<file path="src/rtl/dp_sequencer.sv">
// Instruction sequencer: 2-entry in-order FIFO feeding a READ/EXEC/WRITE
// control FSM that drives register-bank enables and datapath fields.
module dp_sequencer (
    input  logic        clk,
    input  logic        rst,
    input  logic        instr_valid,
    input  logic [15:0] instr,
    output logic        instr_ready,
    output logic        Rd1,
    output logic        Rd2,
    output logic        Wr,
    output logic [3:0]  src1,
    output logic [3:0]  src2,
    output logic [3:0]  dest,
    output logic [3:0]  opcode,
    output logic        busy,
    output logic        done,
    output logic [15:0] retired
);

    typedef enum logic [1:0] {
        IDLE  = 2'd0,
        READ  = 2'd1,
        EXEC  = 2'd2,
        WRITE = 2'd3
    } state_t;

    state_t      state_q, state_d;
    logic [15:0] fifo_mem_q [2];
    logic        wr_ptr_q, wr_ptr_d;
    logic        rd_ptr_q, rd_ptr_d;
    logic [1:0]  count_q, count_d;
    logic [15:0] cur_q, cur_d;
    logic        rd_en_q, rd_en_d;
    logic        wr_en_q, wr_en_d;
    logic [15:0] retired_q, retired_d;

    logic fifo_full;
    logic fifo_empty;
    logic push;
    logic pop;

    assign fifo_full  = (count_q == 2'd2);
    assign fifo_empty = (count_q == 2'd0);
    assign push       = instr_valid && !fifo_full;
    // The FSM only takes a new instruction when it is free to start READ next cycle.
    assign pop        = !fifo_empty && ((state_q == IDLE) || (state_q == WRITE));

    // NOTE: every always_comb output gets a default first so no latch is inferred.
    always_comb begin
        state_d   = state_q;
        wr_ptr_d  = wr_ptr_q;
        rd_ptr_d  = rd_ptr_q;
        count_d   = count_q;
        cur_d     = cur_q;
        retired_d = retired_q;

        case (state_q)
            IDLE:    if (pop) state_d = READ;
            READ:    state_d = EXEC;
            EXEC:    state_d = WRITE;
            WRITE: begin
                state_d   = pop ? READ : IDLE;
                retired_d = retired_q + 16'd1;
            end
            default: state_d = IDLE;
        endcase

        if (pop) begin
            cur_d    = fifo_mem_q[rd_ptr_q];
            rd_ptr_d = ~rd_ptr_q;
        end
        if (push) begin
            wr_ptr_d = ~wr_ptr_q;
        end

        case ({push, pop})
            2'b10:   count_d = count_q + 2'd1;
            2'b01:   count_d = count_q - 2'd1;
            default: count_d = count_q;
        endcase

        // Enables are registered so they line up with the state they describe.
        rd_en_d = (state_d != IDLE);
        wr_en_d = (state_d == WRITE);
    end

    // NOTE: sequential state uses non-blocking assignments only.
    always_ff @(posedge clk or posedge rst) begin
        if (rst) begin
            state_q   <= IDLE;
            wr_ptr_q  <= 1'b0;
            rd_ptr_q  <= 1'b0;
            count_q   <= 2'd0;
            cur_q     <= 16'd0;
            rd_en_q   <= 1'b0;
            wr_en_q   <= 1'b0;
            retired_q <= 16'd0;
        end else begin
            state_q   <= state_d;
            wr_ptr_q  <= wr_ptr_d;
            rd_ptr_q  <= rd_ptr_d;
            count_q   <= count_d;
            cur_q     <= cur_d;
            rd_en_q   <= rd_en_d;
            wr_en_q   <= wr_en_d;
            retired_q <= retired_d;
        end
    end

    // NOTE: FIFO storage is not reset; count_q alone decides which entries are valid.
    always_ff @(posedge clk) begin
        if (push) begin
            fifo_mem_q[wr_ptr_q] <= instr;
        end
    end

    assign instr_ready = !fifo_full;
    assign Rd1         = rd_en_q;
    assign Rd2         = rd_en_q;
    assign Wr          = wr_en_q;
    assign done        = wr_en_q;
    assign opcode      = cur_q[15:12];
    assign dest        = cur_q[11:8];
    assign src1        = cur_q[7:4];
    assign src2        = cur_q[3:0];
    assign busy        = (state_q != IDLE) || !fifo_empty;
    assign retired     = retired_q;

endmodule
</file>
<file path="config.mk">
export PLATFORM = asap7
export DESIGN_NAME = dp_sequencer
export DESIGN_NICKNAME = d
export VERILOG_FILES = /design/src/rtl/dp_sequencer.sv
export SDC_FILE = /design/constraint.sdc
export NUM_CORES = 1
export LEC_CHECK = 0
export BUFFER_PORTS_ARGS = -buffer_cell BUFx3_ASAP7_75t_R
export CAP_MARGIN = 20
export CORE_AREA = 1 1 12.6 12.8
export CORNER = BC
export DETAILED_ROUTE_END_ITERATION = 16
export DIE_AREA = 0 0 13.6 13.8
export PLACE_DENSITY = 0.65
export SYNTH_ARGS = -nofsm -noshare
export SYNTH_HDL_FRONTEND = slang
export SYNTH_SLANG_ARGS = --single-unit
</file>
<file path="constraint.sdc">
# times in ps, capacitances in fF
create_clock -name clk -period 240 [get_ports clk]
set_input_delay 12 -clock clk [delete_from_list [all_inputs] [get_ports clk]]
set_output_delay 12 -clock clk [all_outputs]
set_load 3 [all_outputs]
</file>
==> results of run 1 <==
-- final timing paths --
check	from	end	slack (ps)
max	retired[0]$_DFFE_PP0P_	retired[14]$_DFFE_PP0P_	21
min	instr[9]	fifo_mem_q[1][9]$_DFFE_PP_	2
max reg2reg	retired[0]$_DFFE_PP0P_	retired[14]$_DFFE_PP0P_	21
min reg2reg	retired[10]$_DFFE_PP0P_	retired[10]$_DFFE_PP0P_	47
max in group asynchronous	rst	cur_q[2]$_DFFE_PP0P_	214
min in group asynchronous	rst	retired[15]$_DFFE_PP0P_	4
-- state kept, by name, summed over array words and instances, names as in the netlist --
register and count:
fifo_mem_q 32, retired 16, Rd1 1, rd_ptr_q 1, state_q 2, cur_q 16
wr_ptr_q 1, count_q 2, Wr 1
-- where the power goes --
part	switching (W)	internal [W]	total (W)	leakage, nW
registers	0.000125	0.000767	0.000892	9.57
clock network	0.000167	0.000144	0.000311	1.30
logic	0.000563	0.000663	0.00123	21.8
-- metal layers --
| metal | track usage | vias up |
|---|---|---|
| M5 | 0.0259 | 0 |
| M3 | 0.100 | 132 |
| M6 | 0 | 0 |
| M7 | 0 | - |
| M4 | 0.0220 | 39 |
| M2 | 0.123 | 1587 |
| M1 | - | 1250 |
-- worst max-delay path, delay by kind of cell (launching register included) --
family | cells | cell delay (ps)
xor gates and xnor gates | 1 | 11
DFF | 1 | 53
and+or+nand+nor | 3 | 140
-- final cells by class --
cell class                      count  area share
Tie cell                           40      0.0290
Clock inverter                      4     0.00580
Timing Repair Buffer              124       0.168
Inverter                           41      0.0297
Clock buffer                       12      0.0222
Sequential cell                    72       0.406
Multi-Input combinational cell    181       0.298
Tap cell                           86      0.0415
-- timing repair --
item / in CTS / in global routing
hold endpoints to repair: 74 / 9
hold buffers: 56 / 5
setup buffers: 0 / 0
-- per-stage QoR --
step	hold slack, ps	util	cells	setup slack, ps
floorplan	15.6	-	353	28.6
global placement	27.4	0.404	483	27.5
detailed placement	27.6	0.404	483	25.1
CTS	0.124	0.447	555	21.1
global route	0.420	0.450	560	15.5
finish	2.27	0.450	560	20.9
-- layout by cell type, fill, tap and decap left out, drive strengths merged --
cell       instances
OR3                5
XOR2               1
AO32               1
NOR2              32
AND4               1
BUF              136
OR5                3
TIEHI             40
INV               45
AND3               1
OAI21              4
OA211              2
AOI21              1
DFFHQN            32
OR2                3
NAND2             19
AND2              21
AO21              49
DFFASRHQN         40
OA21              17
OR4                4
MAJ                1
XNOR2             16
-- cells by family (layout without fill, tap and decap cells) --
| family | Yosys count | after routing | share of synthesized area |
|---|---|---|---|
| other | 1 | 40 | 0.000954 |
| buffers and inverters | 60 | 181 | 0.0725 |
| AO/OA/AOI/OAI | 74 | 74 | 0.152 |
| XOR/XNOR | 17 | 17 | 0.0610 |
| AND/OR/NAND/NOR | 89 | 89 | 0.177 |
| adder cells (fa/ha/maj) | 1 | 1 | 0.00286 |
| flip-flops | 72 | 72 | 0.534 |
==> metrics.txt, run 1 <==
multi-input logic area=18.0 µm²; full die area=188 µm²; CP startpoint kind=flip-flop; # IOs=57; Die W=13.6 µm; Avg Cell Area, Syn=0.146 µm²; Worst Hold Depth=4; Async SR Flop Fraction=0.556; global-route wire length before repair=1310 µm; final setup TNS=0 ps; fin crit share=0.913; top routing layer in use=M5; count leader, synth=AO21x1; initial DRC count=29; Die Y-Extent=13.8 µm; share of post-route cells with drive strength above 1=0.424; Netlist cell types=27; largest net degree at the start of global routing=41; final wirelength=783 µm; Yosys reg bits=72; most frequent cells after synthesis=49 x AO21x1, 41 x INVx1, 40 x DFFASRHQNx1; hpwl dp=537 µm; DR WL M3=365 µm; P per Cell Area=40200 nW/µm²; Vias=3008; Register Area=24.5 µm²; Seq/Total Area, Yosys=0.534; routability cong.=0.522; post-route cell area=60.4 µm²; RSZ-0062 raised after global routing=no; TritonCTS clock tree=done; # port buffers=56; fin nets=488; CTS Buffer Depth=2; Syn Std Cell Area=45.9 µm²; Placed Area=54.2 µm²; ant diodes=0; later-pin clock latency in the skew report=47 ps; top-area cell type share of the netlist area=0.331; M2 WL=315 µm; total power=0.00243 W; Lkg Pwr=32.7 nW; fmax=4560 MHz; Crit path arrival time=251 ps; Tmin final=219 ps; category of the most critical setup path=flip-flop to flip-flop; Setup-failing EPs final=0; clk slew on worst S/H paths=18 ps; Slew Limit Fails=0; Req. time, crit path=272 ps; most used cell, CP=OR5x1; All-Layer GR Usage=0.0547; critical path's slowest cell=OR5x1; critical-path cell list=OR5x1 -> OR5x1 -> OR5x1 -> XNOR2x1; dominant synthesized flop cell=DFFASRHQNx1; max cap viols=0; gr ovfl total=0; # rows=43; status=completed; CTS resizes=0; P&R area growth vs syn=31.6%; CP max stage delay=56 ps; main area contributors after synthesis=DFFASRHQNx1 33%, DFFHQNx1 20%, AO21x1 9.3%; Initial Util=0.342; Filler Cell Count=693; WL M4=68 µm; number of global-route vias before repair=2891; first-pass iteration count of the detailed router=3; Max FO, Critical Path=9; cell taking the most area after synthesis=DFFASRHQNx1; Hold Path Class=input pin to flip-flop; Cells after Synth=314; Hold Vio Cnt, Final=0; CTS buffer count=9; Worst-Margin Slew=91.0 ps; H-tree lvl count=3; antenna-violating nets left=0; Residual DRC=0; core area=134 µm²; Worst R2R Path Depth=4; TritonCTS Sinks=72; Avg Vias per Cell=5.37; post-DR wirelength/cell=1.40 µm; Clock Skews=2.74 ps; Rel. slew slack=0.716; Root Driver=BUFx4; total number of yosys warnings=1; CP endpoint kind=flip-flop; VDD IR-drop max=9.48 mV
Power figures use the tool's default switching activity.
==> inputs of run 2 (changes only) <==
CTS_BUF_LIST = BUFx8_ASAP7_75t_R BUFx16f_ASAP7_75t_R   (was unset)
==> run 2 against run 1 <==
Against the previous run:
- the flow now finishes with violations (hold timing)
- power is 0.70% higher
- worst hold slack got worse by 3.2 ps
- flip-flop and latch count did not move
- global-route usage is 0.12 points lower
- critical path type unchanged
- sequential share of layout area is 1.1 points higher
- non-clock buffer count shrank 28
- die area unchanged
- final area fell by 2.5%
==> metrics.txt, run 2 (synthesis gave the netlist of run 1 again) <==
CP endpoint kind=flip-flop; Slew Limit Fails=0; critical-path cell list=OR5x1 -> OR5x1 -> OR5x1 -> XNOR2x1; full die area=188 µm²; Switching Fraction=0.347; Hold Path Class=input pin to async pin; logic gate share of total power=0.481; TritonCTS clock tree=done; Int Power=0.00160 W; critical path's slowest cell=OR5x1; core area=134 µm²; VDD IR-drop max=8.58 mV; gr ovfl total=0; ant diodes=0; Die Y-Extent=13.8 µm; routability cong.=0.522; fin crit share=0.908; Rel. slew slack=0.714; Die W=13.6 µm; initial DRC count=41; Top reg by flops=fifo_mem_q; Req. time, crit path=265 ps; later-pin clock latency in the skew report=41 ps; status=finished with violations; Largest register FFs=32; # port buffers=56; Sequential Power Share=0.366; Crit path buffers/inverters=0; Vias=2900; number of global-route vias before repair=2807; Root Driver=BUFx8; max cap viols=0; commonest cells after routing, fill and taps aside=60 x BUFx3, 49 x AO21x1, 42 x INVx1, 40 x DFFASRHQNx1, 40 x TIEHIx1; Setup-failing EPs final=0; Hold Vio Cnt, Final=4; hpwl dp=537 µm; most common cell after layout, fill and taps aside=BUFx3; failing checks=hold timing; WHS=-0.949 ps; Initial Util=0.342; global-route wire length before repair=1280 µm; Avg Vias per Cell=5.45; # Post-CTS Setup Buffers=0; Filler Cell Count=693; most used cell, CP=OR5x1; Reg-to-Reg End=retired[14]$_DFFE_PP0P_; multi-input logic area=18.0 µm²; final wirelength=764 µm; All-Layer GR Usage=0.0535; CP startpoint kind=flip-flop; clk slew on worst S/H paths=12 ps; Lkg Pwr=32.0 nW; # IOs=57; clock power share=0.153; P&R area growth vs syn=28.3%; Largest delay share family, worst path=simple AND/OR/NAND/NOR gates; H-tree lvl count=3; WL M4=70 µm; Register Area=24.5 µm²; Worst-Margin Slew=91.6 ps; Worst R2R Setup Slack=22 ps; Tmin final=218 ps; final setup TNS=0 ps; Residual DRC=0; post-DR wirelength/cell=1.44 µm; CTS buffer count=9; M2 WL=310 µm; CTS Buffer Depth=2; first-pass iteration count of the detailed router=3; CP max stage delay=56 ps; RSZ-0062 raised after global routing=no; Max FO, Critical Path=9; # rows=43; share of post-route cells with drive strength above 1=0.386; P per Cell Area=41600 nW/µm²; largest net degree at the start of global routing=41; Worst R2R Path Depth=4; NetSw=0.000849 W; fmax=4590 MHz; Crit path arrival time=243 ps; category of the most critical setup path=flip-flop to flip-flop; antenna-violating nets left=0; Clock Skews=3.38 ps; reg2reg start=retired[0]$_DFFE_PP0P_; fin nets=460; TritonCTS Sinks=72; DR WL M3=350 µm
-- run 2: changes by cell type in the layout (fill, tap and decap cells not counted), sizes merged --
cell  previous run  this run
INV             45        47
BUF            136       106
-- run 2: worst max-delay path by stage --
stage | from | endpoint | slack [ps] | cells past startpoint
global placement | retired[0]$_DFFE_PP0P_ | retired[14]$_DFFE_PP0P_ | 28 | 4
finish | retired[0]$_DFFE_PP0P_ | retired[14]$_DFFE_PP0P_ | 22 | 4
detailed placement | retired[0]$_DFFE_PP0P_ | retired[14]$_DFFE_PP0P_ | 25 | 4
global route | retired[0]$_DFFE_PP0P_ | retired[14]$_DFFE_PP0P_ | 17 | 4
CTS | retired[0]$_DFFE_PP0P_ | retired[14]$_DFFE_PP0P_ | 23 | 4
floorplan | state_q[1]$_DFF_PP0_ | retired[14]$_DFFE_PP0P_ | 29 | 5
-- run 2: per-stage QoR --
stage	cells	power [W]	utilization	setup WS, ps	cell area, µm²
2_1_floorplan	353	0.00188	-	28.6	47.6
3_3_place_gp	483	0.00207	0.404	27.5	54.2
3_5_place_dp	483	0.00208	0.404	25.1	54.2
4_1_cts	532	0.00246	0.438	22.6	58.8
5_1_grt	532	0.00254	0.438	16.5	58.8
6_report	532	0.00245	0.438	22.1	58.8
-- run 2: routing by layer --
metal / vias to the layer above / global-route usage / share of wire
M1: 1194 / - / -
M2: 1537 / 0.120 / 0.41
M3: 130 / 0.0984 / 0.46
M4: 39 / 0.0214 / 0.092
M5: 0 / 0.0255 / 0.043
M6: 0 / 0 / 0
M7: - / 0 / 0
-- run 2: layout make-up --
class / count / area share
well taps: 86 / 0.0426
clock buffers: 10 / 0.0297
clock inverters: 6 / 0.00768
tie cells: 40 / 0.0297
repair buffers: 96 / 0.138
flip-flops and latches: 72 / 0.416
inverters: 41 / 0.0305
multi-input cells: 181 / 0.306
-- run 2: what timing repair did --
action                                 in CTS  in global routing
endpoints found under the hold margin      33                  0
hold buffers                               33                  0
resized for setup                           0                  0
-- run 2: power groups by stage --
stage               Clock [W]  Sequential (W)  Combinational, W
floorplan                   0        0.000894          0.000983
global placement            0        0.000905           0.00117
detailed placement          0        0.000908           0.00117
CTS                  0.000380        0.000896           0.00119
global route         0.000395        0.000907           0.00123
finish               0.000375        0.000895           0.00118
-- run 2: worst min-delay path, cell delays in order --
cell,delay (ps)
BUFx3,10
INVx1,5
BUFx3,38
==> inputs of run 3 (changes only) <==
PLACE_DENSITY = 0.67   (was 0.65)
clock period = 180 ps   (was 240 ps; I/O delays follow)
==> run 3 against run 2 <==
Against the previous run:
- the flow finishes with violations (setup timing)
- via count grew 2.0%
- power is 36% higher
- sequential share of layout area shrank 1.3 points
- worst hold slack better by 4.8 ps
- critical path type unchanged
- critical endpoint unchanged
==> metrics.txt, run 3 (synthesis gave the netlist of run 1 again) <==
Vias=2957; P per Cell Area=54900 nW/µm²; multi-input logic area=18.2 µm²; ant diodes=0; # IOs=57; GR peak layer=M2; Slew Limit Fails=0; final wirelength=755 µm; clk slew on worst S/H paths=14 ps; fin nets=480; first-pass iteration count of the detailed router=2; CTS Buffer Depth=2; M4 Usage GRT=0.0237; full die area=188 µm²; Max FO, Critical Path=5; fin crit share=1.06; status=finished with violations; Req. time, crit path=206 ps; post-DR wirelength/cell=1.37 µm; CP endpoint kind=flip-flop; failing checks=setup timing; share of post-route cells with drive strength above 1=0.415; TritonCTS Sinks=72; later-pin clock latency in the skew report=41 ps; Register Area=24.5 µm²; Initial Util=0.342; # rows=43; routability cong.=0.537; Worst Hold Depth=4; largest net degree at the start of global routing=41; grt M3 use=0.0949; Root Driver=BUFx8; Avg Vias per Cell=5.37; Die W=13.6 µm; GRT M2 Usage=0.122; All-Layer GR Usage=0.0520; VDD IR-drop max=10.9 mV; Tmin final=191 ps; hpwl dp=549 µm; antenna-violating nets left=0; CTS buffer count=9; max cap viols=0; Hold Vio Cnt, Final=0; Clock Skews=2.52 ps; Worst R2R Path Depth=4; gr ovfl total=0; P&R area growth vs syn=32.4%; Rel. slew slack=0.723; Setup-failing EPs final=10; global-route wire length before repair=1270 µm; CP startpoint kind=flip-flop; Worst-Margin Slew=88.6 ps; Top reg by flops=fifo_mem_q; RSZ-0062 raised after global routing=yes; category of the most critical setup path=flip-flop to flip-flop; # port buffers=56; number of global-route vias before repair=2846; initial DRC count=79; total power=0.00333 W; Placement Setup Slack=-16.4 ps; Residual DRC=0; core area=134 µm²; Largest register FFs=32; Setup WS post-layout=-10.8 ps; Filler Cell Count=698; most common cell after layout, fill and taps aside=BUFx3; TritonCTS clock tree=done; fmax=5240 MHz; commonest cells after routing, fill and taps aside=77 x BUFx3, 49 x AO21x1, 40 x DFFASRHQNx1, 40 x TIEHIx1, 40 x INVx1; Crit path arrival time=216 ps; Lkg Pwr=34.4 nW; Hold Path Class=input pin to flip-flop; Die Y-Extent=13.8 µm; H-tree lvl count=3
[run 3: changes by cell type in the layout (fill, tap and decap cells not counted), sizes merged]
cell	change
BUF	+18
OR5	+1
[run 3: layout make-up]
class | count | share of cell area
Multi-Input combinational cell | 182 | 0.301
Clock inverter | 6 | 0.00913
Tap cell | 86 | 0.0413
Clock buffer | 9 | 0.0259
Inverter | 41 | 0.0298
Tie cell | 40 | 0.0288
Sequential cell | 72 | 0.404
Timing Repair Buffer | 115 | 0.161
[run 3: worst paths after layout]
kind,startpoint,end,slack [ps]
min,instr_valid,count_q[1]$_DFFE_PP0P_,4
max reg2reg,state_q[0]$_DFF_PP0_,retired[14]$_DFFE_PP0P_,-11
min reg2reg,retired[14]$_DFFE_PP0P_,retired[14]$_DFFE_PP0P_,47
max in group asynchronous,rst,cur_q[1]$_DFFE_PP0P_,151
min in group asynchronous,rst,Wr$_DFF_PP0_,6
max,state_q[0]$_DFF_PP0_,retired[14]$_DFFE_PP0P_,-11
[run 3: what timing repair did]
action | 4_1_cts | 5_1_grt
endpoints found under the hold margin | 73 | 0
setup buffers | 3 | 0
gates cloned | 1 | 0
setup endpoints to repair | 10 | 11
resized for setup | 1 | 2
pin swaps | 4 | 3
hold buffers | 34 | 0
[run 3: layer usage]
| layer | wire length [µm] | vias to the layer above |
|---|---|---|
| M7 | 0 | - |
| M6 | 0 | 0 |
| M5 | 23 | 0 |
| M4 | 68 | 29 |
| M3 | 340 | 126 |
| M2 | 323 | 1566 |
| M1 | - | 1236 |
[run 3: where the power goes]
part           switching, W  total, W  internal, W
combinational      0.000765   0.00167     0.000900
clock              0.000242  0.000491     0.000249
sequential         0.000149   0.00118      0.00103
total               0.00116   0.00333      0.00218
[run 3: through the flow]
stage	hold slack [ps]	util	TNS (ps)	std cells	area (µm²)
6_report	3.86	0.452	-56.2	551	60.7
2_1_floorplan	12.6	-	-190	353	47.7
4_1_cts	3.91	0.452	-48.4	551	60.6
3_3_place_gp	24.4	0.414	-76.5	498	55.6
3_5_place_dp	24.6	0.414	-107	498	55.6
5_1_grt	3.71	0.452	-64.9	551	60.7
[run 3: critical path, cell delays in order (launching register included)]
cell,delay [ps]
DFFASRHQNx1,43
OR5x1,41
OR5x2,42
OR5x1,39
XNOR2x1,11
